[src/rtl/tape_device_pkg.sv]
// tape_device_pkg: character width and reader/punch FSM encodings shared by the tape device
package tape_device_pkg;
  localparam int CHAR_W = 5;
  typedef enum logic [1:0] {RD_IDLE, RD_WAIT, RD_PULSE, RD_DONE} rd_state_t;
  typedef enum logic [1:0] {PN_IDLE, PN_ACK, PN_DONE} pn_state_t;
endpackage

[src/rtl/tape_device_sync_fifo.sv]
// sync_fifo: first-word fall-through FIFO with flush; flush beats a same-cycle push or pop
module sync_fifo #(
  parameter int DEPTH = 16,
  parameter int WIDTH = 5
) (
  input  logic             clk,
  input  logic             reset,
  input  logic             i_push,
  input  logic             i_pop,
  input  logic             i_flush,
  input  logic [WIDTH-1:0] i_din,
  output logic [WIDTH-1:0] o_dout,
  output logic             o_full,
  output logic             o_empty
);
  localparam int AW = $clog2(DEPTH);
  logic [WIDTH-1:0] r_mem [DEPTH];
  logic [AW:0] r_wptr, r_rptr;
  logic w_push, w_pop;
  assign o_empty = r_wptr == r_rptr;
  assign o_full = (r_wptr[AW] != r_rptr[AW]) && (r_wptr[AW-1:0] == r_rptr[AW-1:0]);
  assign w_push = i_push && !o_full && !i_flush;
  assign w_pop = i_pop && !o_empty && !i_flush;
  assign o_dout = r_mem[r_rptr[AW-1:0]];
  always_ff @(posedge clk) begin
    if (reset || i_flush) begin
      r_wptr <= '0;
      r_rptr <= '0;
    end else begin
      if (w_push) r_wptr <= r_wptr + (AW+1)'(1);
      if (w_pop) r_rptr <= r_rptr + (AW+1)'(1);
    end
  end
  always_ff @(posedge clk) if (w_push) r_mem[r_wptr[AW-1:0]] <= i_din;
endmodule

[src/rtl/tape_device.sv]
// tape_device: paper-tape reader/punch model with a delayed reader handshake and a buffered punch
module tape_device
  import tape_device_pkg::*;
#(
  parameter int IN_DEPTH   = 16,
  parameter int OUT_DEPTH  = 16,
  parameter int READ_DELAY = 4,
  parameter int CNT_W      = 16
) (
  input  logic              clk,
  input  logic              reset,
  input  logic              host_in_valid,
  output logic              host_in_ready,
  input  logic [CHAR_W-1:0] host_in_data,
  input  logic              tape_flush,
  input  logic              dev_input_rdy,
  output logic              dev_input_val,
  output logic [CHAR_W-1:0] dev_input_data,
  input  logic              dev_output_rdy,
  input  logic [CHAR_W-1:0] dev_output_data,
  output logic              dev_output_ack,
  output logic              host_out_valid,
  input  logic              host_out_ready,
  output logic [CHAR_W-1:0] host_out_data,
  output logic [CNT_W-1:0]  in_count,
  output logic [CNT_W-1:0]  out_count
);
  localparam int DW = (READ_DELAY > 0) ? $clog2(READ_DELAY + 1) : 1;
  rd_state_t r_rd;
  pn_state_t r_pn;
  logic [DW-1:0] r_dly;
  logic [CHAR_W-1:0] r_in_data, w_in_head;
  logic [CNT_W-1:0] r_in_count, r_out_count;
  logic w_in_full, w_in_empty, w_out_full, w_out_empty, w_pn_push;
  sync_fifo #(.DEPTH(IN_DEPTH), .WIDTH(CHAR_W)) u_in_fifo (
    .clk(clk), .reset(reset), .i_push(host_in_valid), .i_pop(r_rd == RD_PULSE),
    .i_flush(tape_flush), .i_din(host_in_data), .o_dout(w_in_head),
    .o_full(w_in_full), .o_empty(w_in_empty)
  );
  sync_fifo #(.DEPTH(OUT_DEPTH), .WIDTH(CHAR_W)) u_out_fifo (
    .clk(clk), .reset(reset), .i_push(w_pn_push), .i_pop(host_out_ready),
    .i_flush(1'b0), .i_din(dev_output_data), .o_dout(host_out_data),
    .o_full(w_out_full), .o_empty(w_out_empty)
  );
  // A flush aborts a pending read, so the character latched here always exists
  always_ff @(posedge clk) begin
    if (reset) begin
      r_rd <= RD_IDLE;
      r_dly <= '0;
      r_in_data <= '0;
      r_in_count <= '0;
    end else begin
      case (r_rd)
        RD_IDLE: if (dev_input_rdy && !w_in_empty && !tape_flush) begin
          r_rd <= RD_WAIT;
          r_dly <= DW'(READ_DELAY);
        end
        RD_WAIT: if (!dev_input_rdy || tape_flush) r_rd <= RD_IDLE;
        else if (r_dly == '0) begin
          r_rd <= RD_PULSE;
          r_in_data <= w_in_head;
        end else r_dly <= r_dly - DW'(1);
        RD_PULSE: begin
          r_rd <= RD_DONE;
          r_in_count <= r_in_count + CNT_W'(1);
        end
        default: if (!dev_input_rdy) r_rd <= RD_IDLE;
      endcase
    end
  end
  assign w_pn_push = (r_pn == PN_IDLE) && dev_output_rdy && !w_out_full;
  always_ff @(posedge clk) begin
    if (reset) begin
      r_pn <= PN_IDLE;
      r_out_count <= '0;
    end else begin
      case (r_pn)
        PN_IDLE: if (w_pn_push) begin
          r_pn <= PN_ACK;
          r_out_count <= r_out_count + CNT_W'(1);
        end
        PN_ACK: r_pn <= PN_DONE;
        default: if (!dev_output_rdy) r_pn <= PN_IDLE;
      endcase
    end
  end
  assign dev_input_val = r_rd == RD_PULSE;
  assign dev_input_data = r_in_data;
  assign dev_output_ack = r_pn == PN_ACK;
  assign host_in_ready = !w_in_full;
  assign host_out_valid = !w_out_empty;
  assign in_count = r_in_count;
  assign out_count = r_out_count;
endmodule

[config.mk]
export PLATFORM = asap7
export DESIGN_NAME = tape_device
export DESIGN_NICKNAME = d
export VERILOG_FILES = /design/src/rtl/tape_device_pkg.sv /design/src/rtl/tape_device_sync_fifo.sv /design/src/rtl/tape_device.sv
export SDC_FILE = /design/constraint.sdc
export NUM_CORES = 1
export LEC_CHECK = 0
export CORE_MARGIN = 1
export CORE_UTILIZATION = 45
export CORNER = BC
export DETAILED_ROUTE_END_ITERATION = 16
export DONT_BUFFER_PORTS = 1
export PLACE_DENSITY_LB_ADDON = 0.05
export SLEW_MARGIN = 0
export SYNTH_ARGS = -nofsm -noshare
export SYNTH_HDL_FRONTEND = slang
export SYNTH_SLANG_ARGS = --single-unit
[constraint.sdc]
# times in ps, capacitances in fF
create_clock -name clk -period 650 [get_ports clk]
set_input_delay 130 -clock clk [delete_from_list [all_inputs] [get_ports clk]]
set_output_delay 130 -clock clk [all_outputs]
set_load 5 [all_outputs]
==> results of run 1 <==
## where the power goes
| group | internal, mW | switching (mW) | total (mW) |
|---|---|---|---|
| combinational | 0.103 | 0.0817 | 0.185 |
| sequential | 0.594 | 0.0374 | 0.631 |
| clock | 0.265 | 0.192 | 0.457 |
## area by class of cell
cell class / instances / area [um2]
clock buffers: 49 / 7.07
fillers: 1763 / 185
inverters: 123 / 5.38
multi-input cells: 816 / 81.7
flip-flops and latches: 228 / 66.5
well taps: 138 / 4.02
repair buffers: 3 / 0.262
## layout by cell type (no fill, tap or decap), drive strengths merged
| master | count |
|---|---|
| BUF | 52 |
| OR4 | 10 |
| AO21 | 203 |
| AOI211 | 6 |
| NOR2 | 159 |
| OR2 | 9 |
| AND2 | 66 |
| AO32 | 13 |
| AOI21 | 7 |
| OA211 | 54 |
| OR5 | 15 |
| AND5 | 15 |
| XOR2 | 11 |
| DFFHQN | 228 |
| NAND2 | 63 |
| INV | 123 |
| AOI221 | 4 |
| AND3 | 74 |
| XNOR2 | 28 |
| OAI21 | 17 |
| OR3 | 32 |
| OA21 | 18 |
| AND4 | 12 |
## cells by family after synthesis
kind of cell,after synthesis
DFF,228
AOI/OAI and AO/OA,322
xor gates and xnor gates,39
and+or+nand+nor,455
buffers and inverters,200
## how the worst min path moves through the flow
stage	to	slack (ps)
3_5_place_dp	out_count[9]$_SDFFE_PP0P_	43
6_report	out_count[9]$_SDFFE_PP0P_	44
3_3_place_gp	out_count[9]$_SDFFE_PP0P_	44
2_1_floorplan	out_count[9]$_SDFFE_PP0P_	42
4_1_cts	out_count[9]$_SDFFE_PP0P_	44
5_1_grt	in_count[12]$_SDFFE_PP0P_	45
## routing by layer
metal | GRT usage [%] | routed length [um] | up-vias | share of wire (%)
M2 | 21.9 | 1430 | 5591 | 45
M7 | 0 | 0 | - | 0
M1 | - | - | 4112 | -
M4 | 1.92 | 191 | 81 | 6.0
M6 | 0 | 0 | 0 | 0
M5 | 1.57 | 69 | 0 | 2.2
M3 | 17.1 | 1500 | 374 | 47
## state kept, by name, summed over array words and instances, names as in the netlist, named ones only
| register | count |
|---|---|
| u_out_fifo.r_wptr | 5 |
| r_pn | 2 |
| u_in_fifo.r_mem | 80 |
| u_in_fifo.r_rptr | 5 |
| u_in_fifo.r_wptr | 5 |
| r_dly | 3 |
| u_out_fifo.r_mem | 80 |
| in_count | 16 |
| u_out_fifo.r_rptr | 5 |
| r_rd | 2 |
| out_count | 16 |
| dev_input_data | 5 |
==> results.tsv, run 1 <==
stage	metric	value	unit
run_status	outcome	completed	
logic_synthesis	xor and xnor area share after synthesis	3.94	%
min_path	Hold Path Cell Cnt	1	
setup_path	cell count along the critical path	6	
finish	Final Util	47.1	%
clock_network	H-Tree Depth	1	
finish	fin nets	1217	
min_path	worst min path class	reg2reg	
placement	placed inst area	158	um2
setup_path	CP max stage cell	DFFHQNx1	
finish	share of cells above drive strength 1	21.3	%
routing	DRT Pass-1 Iters	4	
setup_path	cell family with most CP delay	flip-flops	
floorplanning	die width	20.8	um
global_route	vias in the first global route	8942	
timing	Slew Viols, Final	0	
floorplanning	Initial Util	45.6	%
floorplanning	Core ar.	350	um2
timing	Final Critical Period	476	ps
logic_synthesis	yosys warns	1	
logic_synthesis	average cell area after synthesis	0.128	um2
setup_path	Worst Setup EP	host_out_data[2]	
global_route	first-pass GRT wire length	4.89	mm
routing	vias	10200	
logic_synthesis	top-count cell post-synth	DFFHQNx1	
clock_network	hold buffers post-CTS	0	
min_path	min-delay src	out_count[9]$_SDFFE_PP0P_	
placement	IO Port Bufs	0	
setup_path	crit-path max FO	32	
power	power per cell area	7720	nW/um2
placement	dpl hpwl	2.17	mm
logic_synthesis	cell count after synthesis	1244	
logic_synthesis	Post-synth ARST share	0	%
setup_path	crit-path cells	BUFx3 -> NAND2x1 -> OA211x2 -> OR3x1 -> AND3x1 -> AO21x1	
setup_path	CP startpoint kind	flip-flop	
timing	setup TNS	0	ps
timing	final hold vios	0	
timing	max_slew headroom	28.2	%
logic_synthesis	Cell Area, Synth	160	um2
power	VDD IR max	1.87	mV
timing	RSZ-0062 raised after global routing	false	
logic_synthesis	most frequent cells after synthesis	228 x DFFHQNx1, 193 x AO21x1, 159 x NOR2x1, 123 x INVx1, 73 x AND3x1	
logic_synthesis	post-synthesis compound-gate area fraction	20.2	%
routing	vias per std cell	7.49	
logic_synthesis	Seq/Total Area, Yosys	41.6	%
power	Final Power	1.27	mW
timing	Final setup viols	0	
logic_synthesis	Area contributors post-synth	DFFHQNx1 42%, AO21x1 11%, NOR2x1 8.7%	
setup_path	R2R Path End	out_count[0]$_SDFFE_PP0P_	
logic_synthesis	simple-gate share of the synthesized area	27.0	%
setup_path	worst reg2reg path startpoint	u_out_fifo.r_wptr[2]$_SDFFE_PP0P_	
routing	post-route ant nets	0	
finish	Area Growth Syn to Fin	3.25	%
setup_path	critical path arrival	346	ps
clock_network	Reg clk slew, reported paths	12	ps
logic_synthesis	post-synth top area cell	DFFHQNx1	
clock_network	Clock Path Buffers	3	
floorplanning	Die Area	434	um2
global_route	GRT Util Overall	8.73	%
logic_synthesis	top-area cell type share of the netlist area	41.6	%
logic_synthesis	Synth Flop Type	DFFHQNx1	
global_route	largest net degree at the start of global routing	53	
clock_network	root buffer cell	BUFx4	
clock_network	number of CTS-inserted buffers	28	
logic_synthesis	library cells used by synthesis	35	
clock_network	CTS tree	built	
setup_path	CP Data Required Time	520	ps
setup_path	CP Buf/Inv Count	1	
timing	post-route setup slack	174	ps
power	Leak	106	nW
flow_run	max-cap viol count	0	
timing	measured slew at the worst slew-check pin	230	ps
global_route	grt total ovfl	0	
finish	Ant. Diodes	0	
clock_network	CTS sink cnt	228	
floorplanning	row count	69	
setup_path	Critical Path Max Stage Delay	102	ps
timing	Final period util	73.2	%
placement	placed cells	1308	
logic_synthesis	post-synth net total	1261	
routing	initial drt markers	239	
setup_path	Reg2Reg Depth	5	
finish	fin area	165	um2
clock_network	CTS resizes	0	
logic_synthesis	post-synthesis adder-cell area fraction	0	%
routing	Total Wirelength	3.20	mm
logic_synthesis	Yosys reg bits	228	
floorplanning	Die Ht	20.8	um
clock_network	worst skew pair latency	75	ps
setup_path	WS Path Type	reg2out	
timing	clk_skew	5.74	ps
timing	achievable frequency	2100	MHz
setup_path	Worst R2R Setup Slack	290	ps
finish	non-filler instance count after layout	1357	
logic_synthesis	main combinational cell family by area after synthesis	simple AND/OR/NAND/NOR gates	
placement	Post-Place Setup Slack	257	ps
timing	Hold WS	43.8	ps
routing	DR WL/cell	2.36	um
setup_path	Crit. End Element	output pin	
routing	# DRC	0	
placement	Final GP Congestion	0.548	
floorplanning	I/O pin count	63	
clock_network	setup bufs post-CTS	0	
Power figures use the tool's default switching activity.
==> inputs of run 2 (changes only) <==
- clock period: 650 -> 470 ps (I/O delays scaled with it)
==> run 2 against run 1 <==
  * Final cell count is the same
  * Power rose by 38%
  * Clock skew shrank 0.32 ps
  * Sequential power is 37% higher
  * Largest cell class unchanged
  * Highest routed layer unchanged
==> results.tsv, run 2 (synthesized netlist as in run 1, its figures left out) <==
stage	metric	value	unit	change
routing	WL M3	1.53	mm	was 1.50 mm
timing	max_slew headroom	43.0	%	was 28.2%
global_route	vias in the first global route	9209		was 8942
power	Clk network pwr share	35.9	%	about the same
global_route	largest net degree at the start of global routing	61		was 53
power	internal power	1.33	mW	was 0.962 mW
routing	vias	10200		about the same
finish	Ant. Diodes	0		unchanged
timing	Final period util	88.6	%	
clock_network	CTS sink cnt	228		unchanged
floorplanning	I/O pin count	63		unchanged
placement	IO Port Bufs	0		unchanged
power	VDD IR max	2.12	mV	was 1.87 mV
timing	achievable frequency	2400	MHz	
floorplanning	die width	20.8	um	unchanged
placement	Final GP Congestion	0.550		was 0.548
power	Leak	107	nW	was 106 nW
setup_path	Crit. End Element	output pin		unchanged
clock_network	worst skew pair latency	75	ps	about the same
timing	final hold vios	0		unchanged
finish	share of cells above drive strength 1	21.3	%	unchanged
timing	clk_skew	5.42	ps	was 5.74 ps
timing	Slew Viols, Final	0		unchanged
clock_network	CTS resizes	0		unchanged
finish	most frequent cells in the layout	228 x DFFHQNx1, 193 x AO21x1, 159 x NOR2x1		unchanged
routing	post-route ant nets	0		unchanged
routing	DR WL/cell	2.38	um	was 2.36 um
routing	Total Wirelength	3.23	mm	was 3.20 mm
routing	DRT Pass-1 Iters	4		unchanged
floorplanning	Core ar.	350	um2	unchanged
setup_path	WS Path Type	reg2out		unchanged
timing	measured slew at the worst slew-check pin	183	ps	was 230 ps
placement	dpl hpwl	2.17	mm	about the same
routing	vias per std cell	7.51		was 7.49
timing	Final setup viols	0		unchanged
floorplanning	Die Ht	20.8	um	unchanged
power	Reg power frac	49.1	%	was 49.6%
flow_run	max-cap viol count	0		unchanged
floorplanning	row count	69		unchanged
run_status	outcome	completed		unchanged
clock_network	Clock Path Buffers	3		unchanged
power	Gate power share	14.9	%	was 14.5%
clock_network	root buffer cell	BUFx4		unchanged
routing	initial drt markers	247		was 239
clock_network	CTS tree	built		unchanged
finish	fillers	1799		was 1763
floorplanning	Die Area	434	um2	unchanged
timing	setup TNS	0	ps	unchanged
routing	WL M4	207	um	was 191 um
setup_path	crit-path max FO	37		was 32
power	Net Switching	0.433	mW	was 0.311 mW
timing	RSZ-0062 raised after global routing	false		unchanged
clock_network	hold buffers post-CTS	0		unchanged
setup_path	critical path arrival	322	ps	was 346 ps
routing	M2 wire length	1.42	mm	was 1.43 mm
global_route	GRT Util Overall	8.84	%	was 8.73%
routing	max layer used	M5		unchanged
setup_path	CP startpoint kind	flip-flop		unchanged
power	Final Power	1.76	mW	was 1.27 mW
clock_network	number of CTS-inserted buffers	28		unchanged
power	switching share of power	24.5	%	about the same
finish	fin nets	1219		was 1217
floorplanning	Initial Util	45.6	%	unchanged
clock_network	Reg clk slew, reported paths	12	ps	about the same
routing	# DRC	0		unchanged
finish	commonest non-fill, non-tap cell in the layout	DFFHQNx1		unchanged
power	power per cell area	10700	nW/um2	was 7720 nW/um2
finish	Area Growth Syn to Fin	3.36	%	was 3.25%
setup_path	CP Data Required Time	376	ps	was 520 ps
global_route	first-pass GRT wire length	4.95	mm	was 4.89 mm
global_route	grt total ovfl	0		unchanged
clock_network	setup bufs post-CTS	0		unchanged
clock_network	H-Tree Depth	1		unchanged
min_path	worst min path class	in2reg		was reg2reg
timing	Final Critical Period	416	ps	
-- run 2: changes by cell type in the layout (fill, tap and decap cells not counted) --
cell    change
BUFx3       +1
BUFx2       -4
BUFx4f      +2
BUFx6f      +1
-- run 2: area by class of cell --
cell class / instances / area [um2] / share of cell area, %
timing repair buffer: 5 / 0.496 / 0.300
tap: 138 / 4.02 / 2.44
clock buffer: 47 / 7.01 / 4.25
inverter: 123 / 5.38 / 3.26
multi-input combinational: 816 / 81.7 / 49.5
sequential: 228 / 66.5 / 40.3
-- run 2: power groups by stage --
stage          clock network (mW)  logic [mW]  registers [mW]
6_report                    0.634       0.263           0.866
5_1_grt                     0.669       0.275           0.868
4_1_cts                     0.643       0.263           0.866
3_5_place_dp                    0       0.262           0.889
3_3_place_gp                    0       0.262           0.890
2_1_floorplan                   0       0.259           0.882
-- run 2: path summary, 6_finish.rpt --
check	cells past startpoint	end	slack, ps	start
setup / recovery	6	host_out_data[2]	54	flip-flop
hold / removal	1	in_count[14]$_SDFFE_PP0P_	14	reset
setup reg to reg	5	out_count[0]$_SDFFE_PP0P_	132	u_out_fifo.r_wptr[2]$_SDFFE_PP0P_
hold reg to reg	1	out_count[9]$_SDFFE_PP0P_	44	out_count[9]$_SDFFE_PP0P_
-- run 2: worst max-delay path: stages, from the launching register on --
cell      delay (ps)
DFFHQNx1          36
BUFx3             36
INVx1             55
OA211x2           48
OR3x1             21
AND3x1            14
AO21x1            27
-- run 2: per-layer routing --
layer | up-vias | GRT usage, %
M3 | 420 | 17.8
M2 | 5585 | 21.6
M4 | 68 | 1.88
M5 | 0 | 1.61
M6 | 0 | 0
M1 | 4114 | -
M7 | - | 0
-- run 2: stage by stage --
step                      std cells  area [um2]  setup WS, ps  hold WS, ps  util [%]
after floorplan                1244         160           190         41.5         -
after detailed placement       1310         158           135         43.5      45.1
after global placement         1310         158           137         43.2      45.1
final                          1357         165          53.7         14.2      47.2
after global routing           1357         165          39.2         8.32      47.2
after CTS                      1357         165          54.3         13.3      47.2
==> inputs of run 3 (changes only) <==
- clock period: 470 -> 336 ps (I/O delays scaled with it)
==> run 3 against run 2 <==
  * Highest routed layer unchanged
  * Register-to-register slack worse by 54 ps
  * Critical path type unchanged
  * Cell area up 3.1%
  * Clock power up 56%
  * Critical path depth down 1
  * Combinational power up 54%
  * Final cell count up 4.1%
  * Non-clock buffer count up 49
  * Flip-flop and latch count unchanged
  * Routed wire length up 5.7%
==> results.tsv, run 3 (synthesized netlist as in run 1, its figures left out) <==
stage	metric	value	unit	change
clock_network	Clock Path Buffers	3		unchanged
clock_network	Reg clk slew, reported paths	11	ps	was 12 ps
clock_network	root buffer cell	BUFx4		unchanged
finish	most frequent cells in the layout	225 x DFFHQNx1, 193 x AO21x1, 159 x NOR2x1		was 228 x DFFHQNx1, 193 x AO21x1, 159 x NOR2x1
finish	Register Area	66.5	um2	about the same
routing	M2 wire length	1.46	mm	was 1.42 mm
placement	Final GP Congestion	0.576		was 0.550
setup_path	critical path arrival	257	ps	was 322 ps
power	Net Switching	0.645	mW	was 0.433 mW
timing	Final period util	96.4	%	
placement	IO Port Bufs	0		unchanged
timing	Final Critical Period	324	ps	
power	Reg power frac	46.4	%	was 49.1%
placement	dpl hpwl	2.22	mm	was 2.17 mm
routing	# DRC	0		unchanged
clock_network	worst skew pair latency	75	ps	about the same
finish	share of cells above drive strength 1	25.2	%	was 21.3%
timing	measured slew at the worst slew-check pin	114	ps	was 183 ps
routing	Total Wirelength	3.41	mm	was 3.23 mm
timing	Final setup viols	0		unchanged
routing	post-route ant nets	0		unchanged
finish	Area Growth Syn to Fin	6.60	%	was 3.36%
finish	fin area	170	um2	was 165 um2
timing	clk_skew	6.06	ps	was 5.42 ps
power	internal power	1.96	mW	was 1.33 mW
clock_network	CTS tree	built		unchanged
routing	initial drt markers	248		was 247
clock_network	CTS sink cnt	228		unchanged
floorplanning	I/O pin count	63		unchanged
finish	fillers	1810		was 1799
finish	fin nets	1269		was 1219
global_route	GRT Util Overall	9.26	%	was 8.84%
placement	placed inst area	159	um2	was 158 um2
global_route	GR Util M2	22.9	%	was 21.6%
timing	Slew Viols, Final	0		unchanged
timing	RSZ-0062 raised after global routing	false		unchanged
power	Leak	112	nW	was 107 nW
routing	WL M3	1.61	mm	was 1.53 mm
floorplanning	Die Area	434	um2	unchanged
finish	Ant. Diodes	0		unchanged
timing	max_slew headroom	64.4	%	was 43.0%
floorplanning	Die Ht	20.8	um	unchanged
floorplanning	row count	69		unchanged
floorplanning	die width	20.8	um	unchanged
global_route	vias in the first global route	9292		was 9209
timing	Hold WS	4.98	ps	was 14.2 ps
routing	DR WL/cell	2.42	um	was 2.38 um
power	Gate power share	15.6	%	was 14.9%
routing	DRT Pass-1 Iters	4		unchanged
setup_path	CP Data Required Time	269	ps	was 376 ps
power	Clk network pwr share	38.0	%	was 35.9%
global_route	first-pass GRT wire length	5.12	mm	was 4.95 mm
setup_path	WS Path Type	reg2out		unchanged
power	power per cell area	15300	nW/um2	was 10700 nW/um2
placement	placed cells	1322		was 1310
global_route	M3 usage	18.3	%	was 17.8%
finish	area of the multi-input gates	81.7	um2	about the same
power	switching share of power	24.7	%	was 24.5%
routing	vias per std cell	7.55		was 7.51
clock_network	number of CTS-inserted buffers	29		was 28
finish	non-filler instance count after layout	1412		was 1357
power	VDD IR max	3.99	mV	was 2.12 mV
global_route	largest net degree at the start of global routing	44		was 61
global_route	global route hottest layer	M2		unchanged
timing	achievable frequency	3090	MHz	
timing	setup TNS	0	ps	unchanged
routing	WL M4	240	um	was 207 um
flow_run	max-cap viol count	0		unchanged
routing	vias	10700		was 10.2k
setup_path	crit-path max FO	18		was 37
floorplanning	Initial Util	45.6	%	unchanged
min_path	worst min path class	in2reg		unchanged
floorplanning	Core ar.	350	um2	unchanged
clock_network	H-Tree Depth	1		unchanged
global_route	M4 usage	1.93	%	was 1.88%
global_route	grt total ovfl	0		unchanged
run_status	outcome	completed		unchanged
finish	commonest non-fill, non-tap cell in the layout	DFFHQNx1		unchanged
setup_path	CP startpoint kind	flip-flop		unchanged
setup_path	Crit. End Element	output pin		unchanged
timing	final hold vios	0		unchanged
==> run 3: path summary, 6_finish.rpt <==
path | end | cells after the start | start | slack [ps]
max reg2reg | u_out_fifo.r_mem[4][0]$_DFFE_PP_ | 6 | u_out_fifo.r_wptr[0]$_SDFFE_PP0P_ | 78
min reg2reg | out_count[9]$_SDFFE_PP0P_ | 1 | out_count[9]$_SDFFE_PP0P_ | 44
min | u_out_fifo.r_mem[13][0]$_DFFE_PP_ | 2 | dev_output_data[0] | 5
max | host_out_data[2] | 5 | flip-flop | 12
==> run 3: per-layer routing <==
metal / up-vias / share of wire (%)
M1: 4218 / -
M2: 5897 / 43
M3: 462 / 47
M4: 84 / 7.0
M5: 0 / 2.9
M6: 0 / 0
M7: - / 0
==> run 3: cell type report <==
class | instances | area share [%]
repair buffers | 54 | 2.63
clock inverters | 3 | 0.154
well taps | 138 | 2.36
flip-flops and latches | 228 | 39.1
clock buffers | 50 | 4.62
inverters | 123 | 3.18
multi-input cells | 816 | 48.0
==> run 3: timing repair <==
action	in CTS	in global routing
setup buffers	0	5
hold endpoints to repair	138	9
hold buffers	27	5
pin swaps	0	0
resized for setup	4	5
setup endpoints to repair	6	6
==> run 3: critical path: stages (launching register included) <==
cell,delay [ps]
DFFHQNx2,54
INVx2,27
OA211x2,38
OA21x2,17
AO21x1,16
AO21x1,26
==> run 3: through the flow <==
step                setup slack (ps)  power, mW  utilization, %
detailed placement              59.9       1.62            45.5
finish                          12.0       2.61            48.6
global placement                62.9       1.62            45.5
global route                    1.09       2.67            48.6
floorplan                       83.1       1.60               -
CTS                        -0.000999       2.61            48.4
==> run 3: power groups by stage <==
stage / Combinational, mW / Clock, mW / Sequential (mW)
floorplan: 0.362 / 0 / 1.23
global placement: 0.371 / 0 / 1.25
detailed placement: 0.370 / 0 / 1.25
CTS: 0.394 / 1.00 / 1.21
global route: 0.425 / 1.04 / 1.21
finish: 0.406 / 0.990 / 1.21
